<file path="config.mk">
export PLATFORM = ihp-sg13g2
export DESIGN_NAME = sdram_port_arbiter
export DESIGN_NICKNAME = d
export VERILOG_FILES = /design/src/rtl/sdram_port_arbiter.sv
export SDC_FILE = /design/constraint.sdc
export NUM_CORES = 1
export LEC_CHECK = 0
export BUFFER_PORTS_ARGS = -buffer_cell sg13g2_buf_4
export CORE_MARGIN = 25
export CORE_UTILIZATION = 30
export CTS_CLUSTER_DIAMETER = 40
export CTS_CLUSTER_SIZE = 8
export DETAILED_ROUTE_END_ITERATION = 16
export HOLD_SLACK_MARGIN = 0.03
export PLACE_DENSITY = 0.56
export SETUP_SLACK_MARGIN = 0.4
export SKIP_LAST_GASP = 1
export SYNTH_ARGS = -nofsm -noshare
export SYNTH_HDL_FRONTEND = slang
export SYNTH_SLANG_ARGS = --single-unit
export TNS_END_PERCENT = 100
</file>
<file path="constraint.sdc">
create_clock -name clk -period 1.57 [get_ports clk]
set_input_delay 0.3925 -clock clk [delete_from_list [all_inputs] [get_ports clk]]
set_output_delay 0.3925 -clock clk [all_outputs]
set_load 0.005 [all_outputs]
</file>
<file path="src/rtl/sdram_port_arbiter.sv">
// rtl/sdram_port_arbiter.sv - two-port (VID priority, CPU) arbiter for the single SDRAM controller port.
// Optional CPU starvation guard enabled by defining ARB_STARVE_GUARD_EN.
module sdram_port_arbiter #(
  parameter int ADDR_W       = 24,
  parameter int DATA_W       = 32,
  parameter int STARVE_LIMIT = 4
) (
  input  logic                clk,
  input  logic                reset_i,
  input  logic                vid_req_i,
  input  logic [ADDR_W-1:0]   vid_addr_i,
  output logic                vid_ack_o,
  output logic [DATA_W-1:0]   vid_rdata_o,
  input  logic                cpu_req_i,
  input  logic                cpu_we_i,
  input  logic [ADDR_W-1:0]   cpu_addr_i,
  input  logic [DATA_W-1:0]   cpu_wdata_i,
  input  logic [DATA_W/8-1:0] cpu_wmask_i,
  output logic                cpu_ack_o,
  output logic [DATA_W-1:0]   cpu_rdata_o,
  output logic                mem_req_o,
  output logic                mem_we_o,
  output logic [ADDR_W-1:0]   mem_addr_o,
  output logic [DATA_W-1:0]   mem_wdata_o,
  output logic [DATA_W/8-1:0] mem_wmask_o,
  input  logic                mem_ack_i,
  input  logic [DATA_W-1:0]   mem_rdata_i
);

  typedef enum logic [1:0] {ST_IDLE, ST_BUSY, ST_DONE} state_t;
  typedef enum logic {OWN_VID, OWN_CPU} owner_t;

  state_t state;
  owner_t owner;
  logic   guard_trip;
  logic   grant_vid;
  logic   grant_cpu;

`ifdef ARB_STARVE_GUARD_EN
  localparam int CNT_W = $clog2(STARVE_LIMIT + 1);
  logic [CNT_W-1:0] starve_cnt;

  assign guard_trip = (starve_cnt == CNT_W'(STARVE_LIMIT));

  // Counts VID grants that bypassed a waiting CPU; saturates at the limit.
  always_ff @(posedge clk) begin
    if (reset_i) begin
      starve_cnt <= '0;
    end else if (state == ST_IDLE) begin
      if (grant_vid) begin
        if (!cpu_req_i)
          starve_cnt <= '0;
        else if (!guard_trip)
          starve_cnt <= starve_cnt + CNT_W'(1);
      end else if (grant_cpu) begin
        starve_cnt <= '0;
      end
    end
  end
`else
  assign guard_trip = 1'b0;
`endif

  // A tripped guard only yields to the CPU if it is actually waiting.
  assign grant_vid = vid_req_i && !(guard_trip && cpu_req_i);
  assign grant_cpu = cpu_req_i && !grant_vid;

  always_ff @(posedge clk) begin
    if (reset_i) begin
      state       <= ST_IDLE;
      owner       <= OWN_VID;
      mem_req_o   <= 1'b0;
      mem_we_o    <= 1'b0;
      mem_addr_o  <= '0;
      mem_wdata_o <= '0;
      mem_wmask_o <= '0;
      vid_ack_o   <= 1'b0;
      cpu_ack_o   <= 1'b0;
      vid_rdata_o <= '0;
      cpu_rdata_o <= '0;
    end else begin
      vid_ack_o <= 1'b0;
      cpu_ack_o <= 1'b0;
      case (state)
        ST_IDLE: begin
          if (grant_vid) begin
            owner       <= OWN_VID;
            mem_req_o   <= 1'b1;
            mem_we_o    <= 1'b0;
            mem_addr_o  <= vid_addr_i;
            mem_wdata_o <= '0;
            mem_wmask_o <= '0;
            state       <= ST_BUSY;
          end else if (grant_cpu) begin
            owner       <= OWN_CPU;
            mem_req_o   <= 1'b1;
            mem_we_o    <= cpu_we_i;
            mem_addr_o  <= cpu_addr_i;
            mem_wdata_o <= cpu_wdata_i;
            mem_wmask_o <= cpu_wmask_i;
            state       <= ST_BUSY;
          end
        end
        ST_BUSY: begin
          if (mem_ack_i) begin
            mem_req_o <= 1'b0;
            if (owner == OWN_VID) begin
              vid_rdata_o <= mem_rdata_i;
              vid_ack_o   <= 1'b1;
            end else begin
              cpu_rdata_o <= mem_rdata_i;
              cpu_ack_o   <= 1'b1;
            end
            state <= ST_DONE;
          end
        end
        // One dead cycle lets the served requester drop or renew its request.
        ST_DONE: state <= ST_IDLE;
        default: state <= ST_IDLE;
      endcase
    end
  end

endmodule
</file>
# After elaboration in Yosys (flattened, before gate mapping)
# Cells that the tools add are included.
# W data, S select, Z words.
# word_totals
wordCells	47
inputBits	122
out_inout_bits	128
regBits	131
# op_classes
n_bitwise	3
n_eq_ne	3
mux	19
n_reduce_logical	11
# ops
op	n
$mux W32	2
$mux W24	2
$reduce_and A3 Y1	3
$mux W1	8
$mux W4	2
$mux W2	3
$pmux W2 S2	1
$reduce_and A2 Y1	2
$reduce_bool A2 Y1	2
$ne A3 B3 Y1 const B	1
$not A1 Y1	3
$reduce_or A3 Y1	1
$eq A2 B1 Y1 const B	1
$logic_not A2 Y1	1
$ne A2 B2 Y1 const B	1
$pmux W1 S2	1
$logic_and A1 B1 Y1	1
$logic_not A1 Y1	1

# Logic depth before layout (Yosys ltp)
# Gate-level depths: netlist of run 1.
# depth
depth_word	5
depth_mapped	6
ltp_nobuf	3

# Worst setup path before layout of run 1
# Ideal clock, no wire load.
# synth_timing
path_type	in2reg
from	in mem_ack_i
to	reg cpu_rdata_o[10]
required_time_ps	1448
cell_stages	5
path_slack_ps	464
arrival_time_ps	984
path_buffers	2
setup_ps	122
path_cell_list	nand3b_1 > buf_4 > nor2_2 > buf_8 > mux2_1
# synth_between
elab_chain_len	1
# synth_rtl
element	line	text
from (decl)	26	input logic mem_ack_i,
$reduce_and A3 Y1 (no line)	-	
to (signal assigned)	111	cpu_rdata_o <= mem_rdata_i;
to (decl)	20	output logic [DATA_W-1:0] cpu_rdata_o,
# Every way passes these cells.
# A chain may end at the register's enable or synchronous reset.

# Worst setup path after layout of run 1
# layout_timing
from	reg state[1]
to	reg vid_rdata_o[10]
# layout_between
elab_chain_len	2
# layout_rtl
element	line	text
from (decl)	33	state_t state;
from (signal assigned)	70	state <= ST_IDLE;
from (signal assigned)	93	state <= ST_BUSY;
from (signal assigned)	101	state <= ST_BUSY;
$eq A2 B1 Y1	84	case (state)
$reduce_and A3 Y1 (no line)	-	
to (signal assigned)	108	vid_rdata_o <= mem_rdata_i;
to (decl)	13	output logic [DATA_W-1:0] vid_rdata_o,
# Every way passes these cells.

==> impl_results.md, run 1 <==
* RR Endpoint: vid_rdata_o[10]
* Largest net degree at the start of global routing at 17
* Total track usage at 0.0671
* Critical Path RT at 1.82 ns
* Synth Warn # at 1
* Highest Signal Layer: Metal4
* TritonCTS clock tree: done
* Fraction of layout cells with a size suffix above 1 at 0.315
* Routed Antenna Nets at 0
* FF-to-FF path depth at 4
* Max IR drop VDD at 12700 uV
* I/O pin cnt at 250
* Tightest Pin Transition at 0.235 ns
* Hold Path Origin: cpu_wdata_i[10]
* DP Wirelength at 25400 um
* Rows at 51
* Post-route DRC at 0
* Diodes inserted at 0
* Wire per inst at 29.2 um
* Nets at 1176
* Hold path depth at 3
* Ys flop type: dfrbpq_1
* GR Overflow Total at 0
* Die Y at 246 um
* Setup TNS at 0 ns
* Layout area overhead at 53.9%
* Metal2 Wirelength at 17300 um
* Die area at 60700 um2
* Max-fanout violation count at 1
* Via Count at 5439
* Unrepaired setup endpoints after global routing: true
* Leak at 1390 nW
* Max Cap Violations at 0
* Finished layout cell area at 17800 um2
* Global-route wire length before repair at 45300 um
* Crit path launch type: flop
* Total CTS buffers at 49
* Reg2reg start: state[1]
* Failing checks: max-fanout violations
* Worst hold path type: primary input to flop
* Seq/Total Area, Yosys at 0.554
* Drt first pass iters at 4
* Pins Over Slew Limit at 0
* # Taps at 0
* CP Max Fanout at 8
* Rel. slew slack at 0.906
* Metal4 routed WL at 244 um
* Die width at 246 um
* Outcome: complete, but fails checks
* Vias per inst at 5.16
* Pre-CTS setup slack at 0.121 ns
* Iter 0 DRT Violations at 235
* IO Port Bufs at 249
* Fin Hold WS at 0.214 ns
* Worst-Skew Late Latency at 0.37 ns
* R2r setup slk at 0.48 ns
* Root buf cell: buf_8
* Final min period at 1.09 ns
* Fill cells at 2229
* Synth cell types at 23
* Final wirelength at 30800 um
* Clock sink count at 131
* Initial core utilization at 0.307
* Routed Metal3 length at 13300 um
* Avg Cell Area, Syn at 19.9 um2
* Clock Pin Slew Worst Setup and Hold Paths at 0.03 ns
* Data arrival time of the critical path at 1.33 ns
* Post-synthesis instance total at 581
* Power Density at 560 nW/um2
* Crit. End Element: flop
* Mapped Area at 11600 um2
* Core ar. at 37800 um2
* Final Hold Viols at 0
* Clock tree buffer depth at 3
* Critical path type: flop to flop
* Placed cell areas at 16200 um2
* Worst Hold Path EP: mem_wdata_o[10]
* Clk_skew at 0.00414 ns
* Hold-fix buffer count after cts at 0
* Finish-stage setup viols at 0
* H-tree level count at 5
* Final worst slack at 0.482 ns
* Fmax achieved at 0.919 GHz
* Vias in the first global route at 6044
* Number of synthesized register bits at 131
* Final Cycle Share at 0.693
* Initial antenna violation count at 0
* GP Congestion at 0.547
area by class of cell:
class / instances / area [um2] / share of cell area
multi-input combinational: 386 / 4370 / 0.246
inverter: 2 / 10.9 / 0.000611
timing repair buffer: 353 / 4540 / 0.255
clock buffer: 49 / 1500 / 0.0845
clock inverter: 3 / 16.3 / 0.000917
tie: 131 / 951 / 0.0534
sequential: 131 / 6420 / 0.360
kinds of logic after synthesis:
family                 count (synthesis)  synth area share
DFF                                  131             0.554
AOI/OAI and AO/OA                    101            0.0792
muxes                                 88             0.138
buffers and inverters                 63            0.0674
other                                  1          0.000627
and+or+nand+nor                      197             0.160
sequential cells by signal, indices dropped and copies added (netlist names):
| signal | flops |
|---|---|
| mem_we_o | 1 |
| cpu_rdata_o | 32 |
| vid_rdata_o | 32 |
| mem_addr_o | 24 |
| mem_req_o | 1 |
| mem_wdata_o | 32 |
| owner | 1 |
| mem_wmask_o | 4 |
| cpu_ack_o | 1 |
| state | 2 |
| vid_ack_o | 1 |
layer usage:
metal,up-vias,track usage
Metal1,2960,-
Metal2,2444,0.169
Metal3,35,0.105
Metal4,0,0.000635
Metal5,-,0
critical path, cell delays in order (launching register included):
cell and delay [ns]:
dfrbpq_1 0.20, nand3b_1 0.19, nand2b_2 0.21, buf_1 0.20, mux2_1 0.17
Yosys cell counts (3+ instances only):
library cell,number,area (um2)
nor2b_1,97,880
o21ai_1,37,336
buf_2,31,281
buf_1,13,94.3
nand4_1,37,403
a21oi_1,64,581
dfrbpq_1,131,6420
mux2_1,86,1560
nor2_1,5,36.3
buf_8,6,142
buf_16,3,136
buf_4,8,116
nor3_1,50,454
metrics by stage:
stage / total power [W] / std cells / utilization
after floorplan: 0.00526 / 711 / -
after global placement: 0.00574 / 999 / 0.429
after detailed placement: 0.00574 / 999 / 0.429
after CTS: 0.0100 / 1053 / 0.470
after global routing: 0.0103 / 1055 / 0.472
final: 0.00997 / 1055 / 0.472
power breakdown:
group | switching (W) | internal [W]
Clock | 0.00124 | 0.00302
Sequential | 0.0000582 | 0.00473
Combinational | 0.000398 | 0.000528
what timing repair did:
| item | 4_1_cts | 5_1_grt |
|---|---|---|
| hold endpoints to repair | 0 | 0 |
| resized for setup | 2 | 5 |
| pin swaps | 0 | 1 |
| setup buffers | 2 | 2 |
| setup endpoints to repair | 20 | 48 |
worst max-delay path by stage:
stage / cells after the start / start / to / slack (ns)
2_1_floorplan: 5 / mem_ack_i / cpu_rdata_o[10] / 0.46
3_3_place_gp: 5 / mem_ack_i / vid_rdata_o[3] / 0.14
3_5_place_dp: 5 / mem_ack_i / vid_rdata_o[1] / 0.12
4_1_cts: 4 / state[1] / cpu_rdata_o[1] / 0.40
5_1_grt: 4 / state[1] / vid_rdata_o[10] / 0.38
6_report: 4 / state[1] / vid_rdata_o[10] / 0.48
cells in the final DEF (no fill, tap or decap), types with 38 or more instances in the layout:
master    synthesis  routed
tiehi             1     131
a21oi_1          64      64
buf_8             6      38
nor3_1           50      50
buf_4             8     257
buf_1            13      76
dfrbpq_1        131     131
nor2b_1          97      97
mux2_1           86      86
Power figures use the tool's default switching activity.
==> run 2, diff against run 1 <==
Settings changed: PLACE_DENSITY 0.56 to 0.58.
Clock period 1.57 ns to 0.9 ns, I/O delays scaled along.
==> run 2 against run 1 <==
- the run ends with max-fanout violations, negative setup slack unresolved
- critical path type unchanged
- highest routed layer is now Metal5
- wire length up 11%
- final cell count up 14%
- combinational power rose to 2.8 times the previous value
- largest cell class is now non-clock buffers
- design area up 23%
- clock skew up 0.0060 ns
- total power up 86%
- die area unchanged
- critical path depth up 3
- utilization up 11 points
- clock power up 75%
- count of clock-buffer cells in the layout unchanged
==> impl_results.md, run 2 (synthesized netlist as in run 1, its figures left out) <==
* Final Hold Viols at 0
* H-tree level count at 5
* Final worst slack at -0.106 ns
* Crit path largest cell delay at 0.19 ns
* Crit path launch type: flop
* Iter 0 DRT Violations at 242
* Die area at 60700 um2
* Root buf cell: buf_8
* Fmax achieved at 0.994 GHz
* TritonCTS clock tree: done
* Cell Chain, Critical Path: buf_2 > or2_2 > buf_2 > buf_8 > buf_16 > o21ai_1 > a21oi_1
* Fill cells at 1932
* Pins Over Slew Limit at 0
* CP endpoint: mem_wdata_o[28]
* Final min period at 1.01 ns
* Nets at 1320
* FF-to-FF path depth at 7
* Power Density at 848 nW/um2
* Failing checks: max-fanout violations, negative setup slack
* Diodes inserted at 0
* Drt first pass iters at 4
* Core Util, Final at 0.579
* Outcome: complete, but fails checks
* Pre-CTS setup slack at -0.241 ns
* Crit. End Element: flop
* Clock Pin Slew Worst Setup and Hold Paths at 0.02 ns
* Routed Antenna Nets at 0
* R2r setup slk at -0.11 ns
* Max IR drop VDD at 37700 uV
* Clock sink count at 131
* Vias per inst at 4.99
* Post-route DRC at 0
* Worst setup startpoint: state[0]
* RR Endpoint: mem_wdata_o[28]
* Initial antenna violation count at 0
* Total track usage at 0.0727
* GR Overflow Total at 0
* Reg2reg start: state[0]
* Rel. slew slack at 0.912
* Tightest Pin Transition at 0.220 ns
* Max-fanout violation count at 1
* # Taps at 0
* Leak at 1260 nW
* Unrepaired setup endpoints after global routing: true
* Critical path type: flop to flop
* Core ar. at 37800 um2
* IO Port Bufs at 249
* Global-route wire length before repair at 49700 um
* Setup TNS at -5.94 ns
* Most common cell after layout, fill and taps aside: buf_8
* Final wirelength at 34300 um
* Worst-Skew Late Latency at 0.37 ns
* Most used cell, CP: buf_2
* Max Cap Violations at 0
* Die Y at 246 um
* CP Max Fanout at 5
* Most frequent cells in the layout: buf_8, buf_1, tiehi, buf_4, dfrbpq_2
* Layout area overhead at 88.8%
* Fraction of layout cells with a size suffix above 1 at 0.478
* Critical Path RT at 1.13 ns
* Largest net degree at the start of global routing at 17
* Via Count at 5980
* Worst hold path type: primary input to flop
* Finish-stage setup viols at 112
* Die width at 246 um
* Clock tree buffer depth at 3
* Clk_skew at 0.0102 ns
* I/O pin cnt at 250
* CP max-delay cell: dfrbpq_2
* Final Cycle Share at 1.12
* Biggest regs: cpu_rdata_o: 32 flops, mem_wdata_o: 32 flops, vid_rdata_o: 32 flops
* Initial core utilization at 0.307
* Total CTS buffers at 49
* Fin Hold WS at 0.0478 ns
* Vias in the first global route at 6723
* Wire per inst at 28.6 um
* Final Power at 0.0185 W
* GP Congestion at 0.577
* DP Wirelength at 26100 um
* Data arrival time of the critical path at 1.24 ns
* Rows at 51
## run 2: cell types whose count changed in the layout (fill, tap and decap cells not counted), moves of 3 or more
cell / previous run / this run
buf_8: 38 / 200
dfrbpq_1: 131 / 3
dfrbpq_2: 0 / 128
buf_4: 257 / 131
buf_1: 76 / 162
nor3_1: 50 / 22
nor3_2: 0 / 28
a21oi_1: 64 / 42
a21oi_2: 0 / 22
buf_16: 16 / 34
buf_2: 15 / 19
nor2_1: 4 / 1
nor2_2: 2 / 5
## run 2: worst min path at each step
| stage | endpoint | cells after the start | slack, ns | from |
|---|---|---|---|---|
| global route | mem_wdata_o[19] | 3 | 0.03 | cpu_wdata_i[19] |
| floorplan | mem_addr_o[10] | 2 | 0.27 | mem_addr_o[10] |
| CTS | mem_wdata_o[25] | 3 | 0.02 | cpu_wdata_i[25] |
| global placement | mem_addr_o[19] | 2 | 0.27 | mem_addr_o[19] |
| finish | mem_wdata_o[19] | 3 | 0.05 | cpu_wdata_i[19] |
| detailed placement | mem_addr_o[9] | 2 | 0.28 | mem_addr_o[9] |
## run 2: repair_timing
action / in CTS / in global routing
resized for setup: 308 / 40
endpoints found under the hold margin: 8 / 2
endpoints found under the setup margin: 259 / 259
pin swaps: 51 / 49
setup buffers: 87 / 41
## run 2: report_power, final
part / switching [W] / internal, W
Combinational: 0.000918 / 0.00169
Sequential: 0.000143 / 0.00833
Clock: 0.00217 / 0.00527
Total: 0.00323 / 0.0153
## run 2: critical path, delay by kind of cell, from the launching register on
kind	cells	cell delay [ns]
AND/OR/NAND/NOR	1	0.18
buffers and inverters	4	0.33
flip-flops	1	0.19
AO/OA/AOI/OAI	2	0.18
## run 2: layout make-up
class	count	area, um2	share of cell area
Tie cell	131	951	0.0435
Multi-Input combinational cell	386	4710	0.216
Sequential cell	131	6650	0.304
Timing Repair Buffer	497	8010	0.366
Clock buffer	49	1500	0.0688
Clock inverter	3	16.3	0.000747
Inverter	2	12.7	0.000581
## run 2: per-stage QoR
stage	cells	area [um2]
after floorplan	711	13300
after global placement	1017	17100
after detailed placement	1019	17100
after CTS	1158	21200
after global routing	1199	21900
final	1199	21900
## run 2: routing by layer
metal,share of wire,GRT usage,wire (um)
Metal5,0.000058,0,2
Metal4,0.0071,0,245
Metal3,0.47,0.129,16200
Metal2,0.52,0.165,17800
